--- src/rtl/alu_exec_unit_if.sv ---
// rtl/alu_exec_unit_if.sv - request/result bundle between the EX stage and the execute unit
interface alu_exec_if #(
  parameter int WIDTH = 32
);
  logic             start_i;
  logic [2:0]       ctrl_i;
  logic [WIDTH-1:0] data1_i;
  logic [WIDTH-1:0] data2_i;
  logic             abort_i;
  logic             busy_o;
  logic             done_o;
  logic [WIDTH-1:0] data_o;
  logic             zero_o;

  modport master (
    output start_i, ctrl_i, data1_i, data2_i, abort_i,
    input  busy_o, done_o, data_o, zero_o
  );

  modport slave (
    input  start_i, ctrl_i, data1_i, data2_i, abort_i,
    output busy_o, done_o, data_o, zero_o
  );
endinterface

--- src/rtl/alu_exec_unit.sv ---
// rtl/alu_exec_unit.sv - EX-stage ALU: single-cycle ops plus a WIDTH-iteration shift-add multiply
module alu_exec_unit #(
  parameter int WIDTH = 32
) (
  input  logic       clk_i,
  input  logic       rst_i,
  alu_exec_if.slave  bus
);
  localparam int CW = $clog2(WIDTH);
  localparam logic [CW-1:0] LAST = CW'(WIDTH - 1);

  typedef enum logic {IDLE, MUL} state_e;

  state_e           state_q, state_d;
  logic [CW-1:0]    cnt_q, cnt_d;
  logic [WIDTH-1:0] mcand_q, mcand_d;
  logic [WIDTH-1:0] mplr_q, mplr_d;
  logic [WIDTH-1:0] acc_q, acc_d;
  logic [WIDTH-1:0] data_q, data_d;
  logic             done_q, done_d;
  logic             zero_q, zero_d;

  logic [WIDTH-1:0] alu_res;
  logic [WIDTH-1:0] acc_next;
  logic [CW-1:0]    shamt;

  assign shamt = bus.data2_i[CW-1:0];

  always_comb begin
    alu_res = '0;
    case (bus.ctrl_i)
      3'b000: alu_res = bus.data1_i & bus.data2_i;
      3'b001: alu_res = bus.data1_i ^ bus.data2_i;
      3'b010: alu_res = bus.data1_i + bus.data2_i;
      3'b011: alu_res = bus.data1_i << shamt;
      3'b100: alu_res = $signed(bus.data1_i) >>> shamt;
      3'b101: alu_res = bus.data1_i + bus.data2_i;
      3'b110: alu_res = bus.data1_i - bus.data2_i;
      3'b111: alu_res = '0;
      default: alu_res = '0;
    endcase
  end

  assign acc_next = acc_q + (mplr_q[0] ? mcand_q : '0);

  always_comb begin
    state_d = state_q;
    cnt_d   = cnt_q;
    mcand_d = mcand_q;
    mplr_d  = mplr_q;
    acc_d   = acc_q;
    data_d  = data_q;
    zero_d  = zero_q;
    done_d  = 1'b0;
    if (bus.abort_i) begin
      // Flush wins over any request presented in the same cycle.
      state_d = IDLE;
      cnt_d   = '0;
    end else begin
      case (state_q)
        IDLE: begin
          if (bus.start_i) begin
            if (bus.ctrl_i == 3'b111) begin
              state_d = MUL;
              cnt_d   = '0;
              acc_d   = '0;
              mcand_d = bus.data1_i;
              mplr_d  = bus.data2_i;
            end else begin
              data_d = alu_res;
              zero_d = (alu_res == '0);
              done_d = 1'b1;
            end
          end
        end
        MUL: begin
          acc_d   = acc_next;
          mcand_d = mcand_q << 1;
          mplr_d  = mplr_q >> 1;
          cnt_d   = cnt_q + 1'b1;
          // The last iteration's partial sum goes straight to the result register.
          if (cnt_q == LAST) begin
            data_d  = acc_next;
            zero_d  = (acc_next == '0);
            done_d  = 1'b1;
            state_d = IDLE;
            cnt_d   = '0;
          end
        end
        default: state_d = IDLE;
      endcase
    end
  end

  always_ff @(posedge clk_i or negedge rst_i) begin
    if (!rst_i) begin
      state_q <= IDLE;
      cnt_q   <= '0;
      mcand_q <= '0;
      mplr_q  <= '0;
      acc_q   <= '0;
      data_q  <= '0;
      done_q  <= 1'b0;
      zero_q  <= 1'b1;
    end else begin
      state_q <= state_d;
      cnt_q   <= cnt_d;
      mcand_q <= mcand_d;
      mplr_q  <= mplr_d;
      acc_q   <= acc_d;
      data_q  <= data_d;
      done_q  <= done_d;
      zero_q  <= zero_d;
    end
  end

  assign bus.busy_o = (state_q == MUL);
  assign bus.done_o = done_q;
  assign bus.data_o = data_q;
  assign bus.zero_o = zero_q;
endmodule

--- src/flat_wrapper.sv ---
// flat-port wrapper written by rule: the top's interface ports become plain ports
module alu_exec_unit_flat 
#(
  parameter int WIDTH = 32
)
  (clk_i, rst_i, bus_start_i, bus_ctrl_i, bus_data1_i, bus_data2_i, bus_abort_i, bus_busy_o, bus_done_o, bus_data_o, bus_zero_o);
  alu_exec_if #(.WIDTH(WIDTH)) bus_i ();
  input  logic clk_i;
  input  logic rst_i;
  input wire logic [$bits(bus_i.start_i)-1:0] bus_start_i;
  input wire logic [$bits(bus_i.ctrl_i)-1:0] bus_ctrl_i;
  input wire logic [$bits(bus_i.data1_i)-1:0] bus_data1_i;
  input wire logic [$bits(bus_i.data2_i)-1:0] bus_data2_i;
  input wire logic [$bits(bus_i.abort_i)-1:0] bus_abort_i;
  output wire logic [$bits(bus_i.busy_o)-1:0] bus_busy_o;
  output wire logic [$bits(bus_i.done_o)-1:0] bus_done_o;
  output wire logic [$bits(bus_i.data_o)-1:0] bus_data_o;
  output wire logic [$bits(bus_i.zero_o)-1:0] bus_zero_o;
  assign bus_i.start_i = bus_start_i;
  assign bus_i.ctrl_i = bus_ctrl_i;
  assign bus_i.data1_i = bus_data1_i;
  assign bus_i.data2_i = bus_data2_i;
  assign bus_i.abort_i = bus_abort_i;
  assign bus_busy_o = bus_i.busy_o;
  assign bus_done_o = bus_i.done_o;
  assign bus_data_o = bus_i.data_o;
  assign bus_zero_o = bus_i.zero_o;
  alu_exec_unit #(.WIDTH(WIDTH)) u_core (.clk_i(clk_i), .rst_i(rst_i), .bus(bus_i));
endmodule
--- config.mk ---
export PLATFORM = asap7
export DESIGN_NAME = alu_exec_unit_flat
export DESIGN_NICKNAME = d
export VERILOG_FILES = /design/src/rtl/alu_exec_unit_if.sv /design/src/rtl/alu_exec_unit.sv /design/src/flat_wrapper.sv
export SDC_FILE = /design/constraint.sdc
export NUM_CORES = 1
export LEC_CHECK = 0
export BUFFER_PORTS_ARGS = -buffer_cell BUFx2_ASAP7_75t_R
export CAP_MARGIN = 20
export CORE_MARGIN = 1
export CORE_UTILIZATION = 30
export CORNER = WC
export CTS_BUF_LIST = BUFx4_ASAP7_75t_R BUFx8_ASAP7_75t_R BUFx16f_ASAP7_75t_R
export DETAILED_ROUTE_END_ITERATION = 12
export GPL_TIMING_DRIVEN = 0
export PLACE_DENSITY_LB_ADDON = 0.3
export SLEW_MARGIN = 20
export SYNTH_ARGS = -nofsm -noshare
export SYNTH_HDL_FRONTEND = slang
export SYNTH_SLANG_ARGS = --single-unit
--- constraint.sdc ---
# times in ps, capacitances in fF
create_clock -name clk_i -period 1790 [get_ports clk_i]
set_input_delay 0 -clock clk_i [delete_from_list [all_inputs] [get_ports clk_i]]
set_output_delay 0 -clock clk_i [all_outputs]
set_load 5 [all_outputs]
==> results of run 1 <==
[stage by stage]
stage / worst slack, ps / util [%] / hold WS, ps
CTS: 420.6 / 33.77 / 2.126
global placement: 423.4 / 32.32 / 70.69
finish: 411.4 / 33.77 / 8.298
detailed placement: 423.9 / 32.43 / 19.60
global route: 383.1 / 33.77 / 8.051
floorplan: 560.6 / - / -42.84
[worst min-delay path: cells and delay by family]
family	cells	cell delay, ps
buf+inv	2	80
compound gates	2	65
[area by class of cell]
cell class	instances	area, sq um	area share (%)
multi-input combinational	1820	200.2	64.70
sequential	136	51.55	16.66
buffer	226	16.90	5.462
timing repair buffer	157	12.35	3.992
tap	281	8.194	2.649
inverter	168	7.348	2.375
tie	136	5.949	1.923
clock buffer	19	5.511	1.781
clock inverter	13	1.400	0.4524
[cells by family (layout without fill, tap and decap cells)]
| logic type | Yosys count | after routing | synth area share (%) |
|---|---|---|---|
| xor gates and xnor gates | 164 | 164 | 9.545 |
| adders and majority gates | 39 | 39 | 1.907 |
| buffers and inverters | 394 | 583 | 8.785 |
| and+or+nand+nor | 742 | 742 | 24.47 |
| AOI/OAI and AO/OA | 875 | 875 | 36.60 |
| other | 1 | 136 | 0.01585 |
| DFF | 136 | 136 | 18.68 |
[layer usage]
layer / GRT usage (%) / vias to the layer above / routed length [microns]
M5: 2.298 / 10 / 271
M4: 3.845 / 262 / 1252
M3: 22.76 / 2014 / 4865
M7: 0.2079 / - / 21
M2: 25.87 / 14694 / 3700
M1: - / 8907 / -
M6: 0.01781 / 4 / 4
[power by group through the flow]
stage	Sequential (uW)	Clock [uW]	Combinational (uW)
6_report	115	92.0	354
5_1_grt	116	96.3	365
4_1_cts	114	93.3	351
3_5_place_dp	115	0	347
3_3_place_gp	116	0	347
2_1_floorplan	112	0	290
[timing repair]
| action | in CTS | in global routing |
|---|---|---|
| setup buffers | 0 | 0 |
| hold buffers | 73 | 0 |
| hold endpoints to repair | 135 | 0 |
[cells in the final DEF, fill, tap and decap left out, types with 47 or more instances in the layout]
cell	n
NOR2x1	83
AOI21x1	93
AO21x1	227
OA211x2	192
XNOR2x2	114
NAND2x1	137
DFFASRHQNx1	136
OA21x2	145
INVx1	168
OR2x2	143
XOR2x2	47
BUFx2	366
TIEHIx1	136
AND2x2	120
OR3x1	99
AND3x1	59
[state kept, by name (all words and copies together), names as in the netlist]
signal	flops
u_core.bus.data_o	32
u_core.bus.done_o	1
u_core.bus.busy_o	1
u_core.acc_q	32
u_core.mplr_q	32
u_core.mcand_q	32
u_core.bus.zero_o	1
u_core.cnt_q	5
[worst paths after layout]
| kind | endpoint | slack [ps] | startpoint | depth (start not counted) |
|---|---|---|---|---|
| worst min-delay path | u_core.mcand_q[7] | 8 | bus_data1_i[7] | 4 |
| worst max register to register | u_core.bus.zero_o | 411 | u_core.mplr_q[0] | 23 |
| min in group asynchronous | u_core.mcand_q[12] | 10 | rst_i | 6 |
| worst max-delay path | u_core.bus.zero_o | 411 | u_core.mplr_q[0] | 23 |
| worst min register to register | u_core.mplr_q[13] | 82 | u_core.mplr_q[13] | 1 |
| max in group asynchronous | u_core.bus.zero_o | 1564 | rst_i | 8 |
==> run summary, run 1 <==
PortBufs - 82
I/O Pins - 106
fin crit share - 77.02%
Critical Path Most Common Cell - OR5x1
CTS buffer count - 17
DRC - 0
Top delay family on crit path - simple AND/OR/NAND/NOR gates
gr usage total - 11.29%
switch share - 42.21%
endpoints failing hold - 0
detailed-route wire length - 10120 microns
placed insts - 2851
RSZ-0062 raised after global routing - false
DIE HEIGHT - 32.33 microns
DPL Wire Length - 8218 microns
most common cell in the netlist - AO21x1
largest fanout on the critical path - 10
Reg power frac - 20.5%
drt wl/cell - 3.422 microns
first-pass GRT wire length - 14060 microns
Pint - 320.4 uW
fillers - 4698
combinational share of power - 63.1%
Clock Skews - 11.55 ps
ys async rst share - 100.0%
worst skew pair latency - 122 ps
critical path type - reg2reg
CTS root buf - BUFx8
Critical Path RT - 1873 ps
Fmax - 725.4 MHz
Clock transition at path regs - 19 ps
post-synthesis sequential area ratio - 18.68%
gr ovfl total - 0
TNS Setup - 0 ps
Post-Layout Cell Count - 2956
leak pwr - 3.297 uW
fin nets - 2735
CTS Sinks - 136
Ys Warns - 1
worst relative slew slack - 44.03%
CP cell instances - BUFx4f -> BUFx3 -> BUFx3 -> BUFx3 -> BUFx2 -> BUFx2 -> BUFx2 -> OR2x2 -> FAx1 -> INVx1 -> AO21x1 -> AO221x1 -> AO21x1 -> AO21x1 -> XOR2x2 -> OR3x1 -> OR5x1 -> OR5x1 -> OR5x1 -> OR5x1 -> OR5x1 -> OA31x2 -> OAI21x1
Area contributors post-synth - DFFASRHQNx1, OA211x2, AO21x1, XNOR2x2, BUFx2
row cnt - 112
post-route ant nets - 0
htree depth - 4
Tightest Pin Transition - 179.1 ps
Clock Path Buffers - 2
kind of start point of the critical path - register
Slew Viols, Final - 0
synthesized area per cell - 0.1174 sq um
TritonRoute pass-1 iters - 7
Via density - 8.759
post-synth top area share - 18.68%
Worst VDD drop - 0.7592 mV
P&R area growth vs syn - 12.09%
synth unique cells - 44
post-synthesis cell count - 2351
Hold WC Path Type - in2reg
max-cap violations - 0
area post-placement - 297.1 sq um
clock power share - 16.4%
synthesis-stage register bit count - 136
Initial Utilization - 30.13%
Overall Power - 560.2 uW
DIE WIDTH - 32.33 microns
Antenna Cells - 0
Final Wtd Congestion - 0.6965
status - completed
top post-synthesis cells by count - AO21x1, BUFx2, OA211x2
Slowest cell on crit path - DFFASRHQNx1
CP peak stage delay - 90 ps
core area - 916.1 sq um
largest net degree at the start of global routing - 54
Setup crit end kind - register
Main synth FF type - DFFASRHQNx1
CTS tree - built
die area - 0.001045 sq mm
fin crit period - 1379 ps
Final Cell Area - 309.4 sq um
critical path arrival - 1462 ps
WP buf/inv - 8
vias in the first global route - 21561
power per cell area - 1811 mW/mm^2
Final setup viols - 0
fraction of final layout cells sized beyond drive strength 1 - 47.74%
cell area after synthesis - 276.0 sq um
Switch Pwr - 236.4 uW
detailed-route via count - 25891
Synth area leader - DFFASRHQNx1
initial detailed-routing violation count - 760
No activity file was read; power rests on OpenSTA's default activity.
==> inputs of run 2 (changes only) <==
--- a/config.mk
+++ b/config.mk
@@ -5,6 +5,7 @@
 export SDC_FILE = /design/constraint.sdc
 export NUM_CORES = 1
 export LEC_CHECK = 0
+export ABC_AREA = 1
 export BUFFER_PORTS_ARGS = -buffer_cell BUFx2_ASAP7_75t_R
 export CAP_MARGIN = 20
 export CORE_MARGIN = 1
==> constraint.sdc (replaced) <==
# times in ps, capacitances in fF
create_clock -name clk_i -period 1100 [get_ports clk_i]
set_input_delay 0 -clock clk_i [delete_from_list [all_inputs] [get_ports clk_i]]
set_output_delay 0 -clock clk_i [all_outputs]
set_load 5 [all_outputs]
==> run 2 against run 1 <==
  * Synthesized cell count is 13% higher
  * Critical endpoint unchanged
  * Combinational power barely moved
  * Largest power group unchanged
  * Non-clock buffer count down 77
==> run summary, run 2 <==
Tightest Pin Transition - 182.3 ps (+3.196 ps)
cell area after synthesis - 287.1 sq um (+4.0%)
initial detailed-routing violation count - 406 (-47%)
Critical Path RT - 1204 ps (-669 ps)
fraction of final layout cells sized beyond drive strength 1 - 25.01% (-23 points)
top post-synthesis cells by count - AO21x1, INVx1, NOR2x1
detailed-route via count - 24740 (-4.4%)
post-synthesis cell count - 2660 (+13%)
Overall Power - 653.9 uW (+17%)
post-synthesis adder-cell area fraction - 0.6906% (-1.2 points)
CP cell instances - INVx1 -> BUFx2 -> BUFx2 -> AND3x1 -> NOR2x1 -> AO21x1 -> AO21x1 -> INVx1 -> OAI21x1 -> AO21x1 -> NAND2x1 -> AOI21x1 -> NAND3x1 -> NOR2x1 -> NAND3x1 -> NOR2x1 -> AOI21x1 -> AOI21x1
Hold Buf Count CTS - 74 (+1.4%)
post-synth top area share - 17.96% (-0.72 points)
Slowest cell on crit path - DFFASRHQNx1
fin nets - 3031 (+11%)
Fmax - 1197 MHz (+65%)
reg2reg start - u_core.mplr_q[0]
Initial Utilization - 30.20% (+0.071 points)
Clock Skews - 11.64 ps (+0.09100 ps)
leak pwr - 3.298 uW (about the same)
ys async rst share - 100.0% (unchanged)
synthesized area per cell - 0.1079 sq um (-8.1%)
Post-Layout Cell Count - 3257 (+10%)
Main synth FF type - DFFASRHQNx1
first-pass GRT wire length - 13340 microns (-5.1%)
P&R area growth vs syn - 11.33%
area post-placement - 307.3 sq um (+3.4%)
worst r2r dst - u_core.bus.zero_o
gr ovfl total - 0 (unchanged)
fin crit period - 835.7 ps (-542.9 ps)
R2R Setup Slk - 264 ps (-147 ps)
worst r2r path cells - 18 (-22%)
critical path arrival - 940 ps (-522 ps)
synth unique cells - 47 (+6.8%)
Worst VDD drop - 1.335 mV (+76%)
fin crit share - 75.97% (-1.0 points)
CP Launch Point - u_core.mplr_q[0]
status - completed
I/O Pins - 106 (unchanged)
detailed-route wire length - 9350 microns (-7.6%)
Via density - 7.596 (-13%)
storage element area - 51.55 sq um (unchanged)
Hold WC Path Type - in2async
XOR/XNOR Fraction of Synth Area - 4.590% (-5.0 points)
kind of start point of the critical path - register
worst skew pair latency - 119 ps (-3 ps)
Synth area leader - DFFASRHQNx1
power per cell area - 2046 mW/mm^2 (+13%)
CTS buffer count - 17 (unchanged)
CTS tree - built
core area - 950.7 sq um (+3.8%)
DPL Wire Length - 7940 microns (-3.4%)
post-route ant nets - 0 (unchanged)
CTS root buf - BUFx8
post-synthesis simple-gate area fraction - 32.10% (+7.6 points)
Setup crit end kind - register
Clock Path Buffers - 2 (unchanged)
fillers - 5050 (+7.5%)
largest fanout on the critical path - 10 (unchanged)
Final Wtd Congestion - 0.6374 (-8.5%)
DRC - 0 (unchanged)
most common cell in the netlist - AO21x1
CTS Sinks - 136 (unchanged)
endpoints failing hold - 0 (unchanged)
Area contributors post-synth - DFFASRHQNx1, AO21x1, NOR2x1, NAND2x1, OAI21x1
die area - 0.001085 sq mm (+3.8%)
TNS Setup - 0 ps (unchanged)
DIE WIDTH - 32.94 microns (+1.9%)
htree depth - 4 (unchanged)
TritonRoute pass-1 iters - 4 (-3)
Final Cell Area - 319.7 sq um (+3.3%)
DIE HEIGHT - 32.94 microns (+1.9%)
Antenna Cells - 0 (unchanged)
gr usage total - 10.29% (-0.99 points)
Slew Viols, Final - 0 (unchanged)
drt wl/cell - 2.871 microns (-16%)
PortBufs - 68 (-17%)
commonest non-fill, non-tap cells in the layout - AO21x1, INVx1, NOR2x1
# Post-CTS Setup Buffers - 0 (unchanged)
vias in the first global route - 21369 (-0.89%)
max-cap violations - 0 (unchanged)
largest family of logic cells by synthesized area - compound AO/OA/AOI/OAI gates
compound-cell area share of the yosys netlist - 34.77% (-1.8 points)
post-synthesis sequential area ratio - 17.96% (-0.72 points)
worst relative slew slack - 43.03% (-1.0 points)
placed insts - 3151 (+11%)
synthesis-stage register bit count - 136 (unchanged)
critical path type - reg2reg
Final setup viols - 0 (unchanged)
Ys Warns - 1 (unchanged)
Final Util - 33.62% (-0.15 points)
leading cell type in the layout, fill and taps excluded - AO21x1
row cnt - 114 (+1.8%)
CP peak stage delay - 123 ps (+33 ps)
multi-input logic area - 207.2 sq um (+3.5%)
largest net degree at the start of global routing - 53 (-1.9%)
RSZ-0062 raised after global routing - false
Clock transition at path regs - 19 ps (about the same)
run 2: changes by cell type in the layout (fill, tap and decap cells not counted), sizes merged, moves of 126 or more:
cell,previous run,this run
NOR2,83,330
OAI21,44,219
NAND2,137,324
INV,180,365
OR2,143,17
OA211,192,43
run 2: cell type report:
class	count	area share (%)
multi-input combinational	2009	64.81
sequential	136	16.13
inverter	352	4.862
buffer	162	4.009
timing repair buffer	144	3.567
tap	286	2.609
tie	136	1.861
clock buffer	18	1.715
clock inverter	14	0.4424
run 2: cells by family after synthesis:
family / count (synthesis)
DFF: 136
buffers and inverters: 514
adders and majority gates: 14
xor gates and xnor gates: 82
other: 1
AOI/OAI and AO/OA: 931
and+or+nand+nor: 982
run 2: worst max-delay path by stage:
stage / endpoint / slack (ps)
6_report: u_core.bus.zero_o / 264
4_1_cts: u_core.bus.zero_o / 271
5_1_grt: u_core.bus.zero_o / 235
3_3_place_gp: u_core.bus.zero_o / 236
2_1_floorplan: u_core.bus.zero_o / 368
3_5_place_dp: u_core.bus.zero_o / 233
run 2: layer usage:
metal	routed length, microns	global-route usage [%]	up-vias
M4	859	1.920	139
M5	261	2.200	0
M7	0	0	-
M2	3651	24.64	13959
M1	-	-	9173
M3	4578	21.14	1469
M6	0	0	0
run 2: critical path: cells and delay by family, from the launching register on:
kind            cells  cell delay (ps)
buf+inv             4              229
flops               1              123
compound gates      7              218
simple gates        7              247
run 2: stage by stage:
step | hold WS, ps | worst slack [ps]
global placement | 78.58 | 235.5
detailed placement | 17.66 | 233.0
finish | 5.908 | 264.3
floorplan | -42.84 | 368.2
CTS | 0.5217 | 270.9
global route | 1.379 | 235.0
run 2: power by group:
| group | leakage [uW] | switching (uW) | internal (uW) | total, uW |
|---|---|---|---|---|
| clock | 0.139 | 58.0 | 88.8 | 147 |
| sequential | 0.300 | 18.2 | 134 | 153 |
| combinational | 2.86 | 211 | 140 | 354 |
==> inputs of run 3 (changes only) <==
--- a/config.mk
+++ b/config.mk
@@ -5,7 +5,7 @@
 export SDC_FILE = /design/constraint.sdc
 export NUM_CORES = 1
 export LEC_CHECK = 0
-export ABC_AREA = 1
+export ABC_AREA = 0
 export BUFFER_PORTS_ARGS = -buffer_cell BUFx2_ASAP7_75t_R
 export CAP_MARGIN = 20
 export CORE_MARGIN = 1
==> constraint.sdc (replaced) <==
# times in ps, capacitances in fF
create_clock -name clk_i -period 805 [get_ports clk_i]
set_input_delay 0 -clock clk_i [delete_from_list [all_inputs] [get_ports clk_i]]
set_output_delay 0 -clock clk_i [all_outputs]
set_load 5 [all_outputs]
==> run 3 against run 2 <==
  * The run now ends with setup timing unresolved
  * Fmax is 23% lower
  * Utilization is 0.61 points higher
  * Critical path depth is 5 higher
  * Hold slack got worse by 3.1 ps
  * Die area down 3.6%
  * Clock power rose by 40%
  * Worst setup slack got worse by 540 ps
  * Critical path type unchanged
  * Highest routed layer is now M7
==> run summary, run 3 (synthesis results as in run 1) <==
endpoints failing hold - 0 (unchanged)
core area - 916.1 sq um (-3.6%)
area post-placement - 298.3 sq um (-2.9%)
largest net degree at the start of global routing - 57 (+7.5%)
fin nets - 2760 (-8.9%)
clock power share - 15.9% (-6.6 points)
die area - 0.001045 sq mm (-3.6%)
Clock transition at path regs - 19 ps (about the same)
Final setup viols - 21 (+21)
gr usage total - 11.23% (+0.93 points)
detailed-route via count - 25845 (+4.5%)
leak pwr - 3.391 uW (+2.8%)
vias in the first global route - 21730 (+1.7%)
Overall Power - 1295 uW (+98%)
Pint - 752.3 uW (+110%)
leading cell type in the layout, fill and taps excluded - BUFx2
fillers - 4704 (-6.9%)
combinational share of power - 64.4% (+10 points)
violated checks - setup timing
RSZ-0062 raised after global routing - true
Reg power frac - 19.7% (-3.7 points)
status - finished with violations
DR WL M3 - 4815 microns (+5.2%)
placed insts - 2851 (-9.5%)
Final Cell Area - 313.6 sq um (-1.9%)
DPL Wire Length - 8192 microns (+3.2%)
Critical Path RT - 892 ps (-312 ps)
max-cap violations - 0 (unchanged)
row cnt - 112 (-1.8%)
power per cell area - 4130 mW/mm^2 (+100%)
Clock Path Buffers - 2 (unchanged)
fraction of final layout cells sized beyond drive strength 1 - 48.52% (+24 points)
TritonRoute pass-1 iters - 4 (unchanged)
DIE WIDTH - 32.33 microns (-1.8%)
DRT M2 WL - 3732 microns (+2.2%)
first-pass GRT wire length - 14000 microns (+4.9%)
pre-CTS WS - -350.1 ps (-583.1 ps)
Switch Pwr - 539.5 uW (+88%)
Post-Layout Cell Count - 2981 (-8.5%)
Clock Skews - 13.87 ps (+2.226 ps)
post-route ant nets - 0 (unchanged)
Fmax - 921.8 MHz (-23%)
DRC - 0 (unchanged)
worst skew pair latency - 123 ps (+4 ps)
kind of start point of the critical path - register
Hold WC Path Type - in2async
htree depth - 4 (unchanged)
Slew Viols, Final - 0 (unchanged)
Antenna Cells - 0 (unchanged)
drt wl/cell - 3.374 microns (+18%)
CTS buffer count - 17 (unchanged)
commonest non-fill, non-tap cells in the layout - BUFx2, AO21x1, OA211x2
switch share - 41.65% (-2.3 points)
PortBufs - 82 (+21%)
critical path type - reg2reg
fin crit period - 1085 ps (+249.2 ps)
initial detailed-routing violation count - 692 (+70%)
worst relative slew slack - 43.63% (+0.60 points)
detailed-route wire length - 10060 microns (+7.6%)
Final Wtd Congestion - 0.6830 (+7.2%)
DIE HEIGHT - 32.33 microns (-1.8%)
critical path arrival - 1172 ps (+232 ps)
Via density - 8.670 (+14%)
fin crit share - 134.8% (+59 points)
Worst VDD drop - 1.785 mV (+34%)
gr ovfl total - 0 (unchanged)
fin worst setup slack - -279.9 ps (-544.2 ps)
Setup crit end kind - register
largest fanout on the critical path - 5 (-5)
Initial Utilization - 30.13% (-0.071 points)
Tightest Pin Transition - 180.4 ps (-1.934 ps)
routed length on M4 - 1187 microns (+38%)
CTS Sinks - 136 (unchanged)
P&R area growth vs syn - 13.63%
I/O Pins - 106 (unchanged)
CTS root buf - BUFx8
Final Util - 34.24% (+0.61 points)
CTS tree - built
## run 3: cell count changes in the layout (fill, tap and decap cells not counted), sizes merged, moves of 38 or more
cell	change
OR4	+38
AOI21	-119
NAND2	-187
OR2	+126
OA211	+149
NOR2	-247
OR3	+63
OAI21	-175
INV	-186
AO21	-120
BUF	+103
OA21	+88
XNOR2	+92
## run 3: cell type report
class	count	area [sq um]	area share, %
plain buffers	220	17.74	5.658
clock buffers	19	5.584	1.780
clock inverters	13	1.575	0.5021
inverters	168	7.392	2.357
multi-input cells	1820	200.3	63.87
flip-flops and latches	136	51.55	16.44
well taps	281	8.194	2.613
tie cells	136	5.949	1.897
repair buffers	188	15.31	4.881
## run 3: timing repair
action                                  in CTS  in global routing
endpoints found under the setup margin      23                 25
resized for setup                            7                 29
pin swaps                                   16                 24
hold endpoints to repair                   131                 14
setup buffers                               14                 16
hold buffers                                70                  2
## run 3: power groups by stage
stage          Combinational [uW]  Sequential [uW]  Clock [uW]
6_report                      834              255         206
5_1_grt                       860              258         214
4_1_cts                       798              254         208
3_5_place_dp                  778              257           0
3_3_place_gp                  776              258           0
2_1_floorplan                 650              248           0
## run 3: layer usage
metal | global-route usage, % | share of wire [%]
M7 | 0 | 0.0099
M6 | 0 | 0.050
M5 | 2.604 | 3.1
M4 | 3.614 | 12
M3 | 22.64 | 48
M2 | 25.80 | 37
## run 3: stage by stage
step / TNS [ps] / hold slack [ps]
after global routing: -2976 / 3.138
after floorplan: -1907 / -42.84
after detailed placement: -3971 / 18.29
after global placement: -3976 / 70.73
after CTS: -2292 / 0.7584
final: -2466 / 2.839
## run 3: worst paths after layout
kind                       slack [ps]  cells past startpoint            endpoint              start
max                              -280                     23   u_core.bus.zero_o   u_core.mplr_q[0]
max reg2reg                      -280                     23   u_core.bus.zero_o   u_core.mplr_q[0]
min in group clk_i                  9                      6   u_core.mplr_q[30]    bus_data2_i[30]
min                                 3                      6  u_core.mcand_q[15]              rst_i
max in group asynchronous         579                      9   u_core.mplr_q[12]              rst_i
min reg2reg                        82                      1   u_core.mplr_q[11]  u_core.mplr_q[11]
## run 3: critical path, cell delays in order (launching register included)
cell         delay, ps
DFFASRHQNx1         92
BUFx6f              37
BUFx12f             25
BUFx12f             25
BUFx12f             25
BUFx12f             24
BUFx12f             24
BUFx12f             23
OR2x2               38
FAx1                44
INVx1               38
AO21x1              38
AO221x1             55
AO21x1              41
AO21x1              43
OA211x2             64
OA211x2             56
OR4x1               57
OA211x2             65
XNOR2x2             47
OR5x1               59
OR5x1               72
OA31x2              43
OAI21x1             13
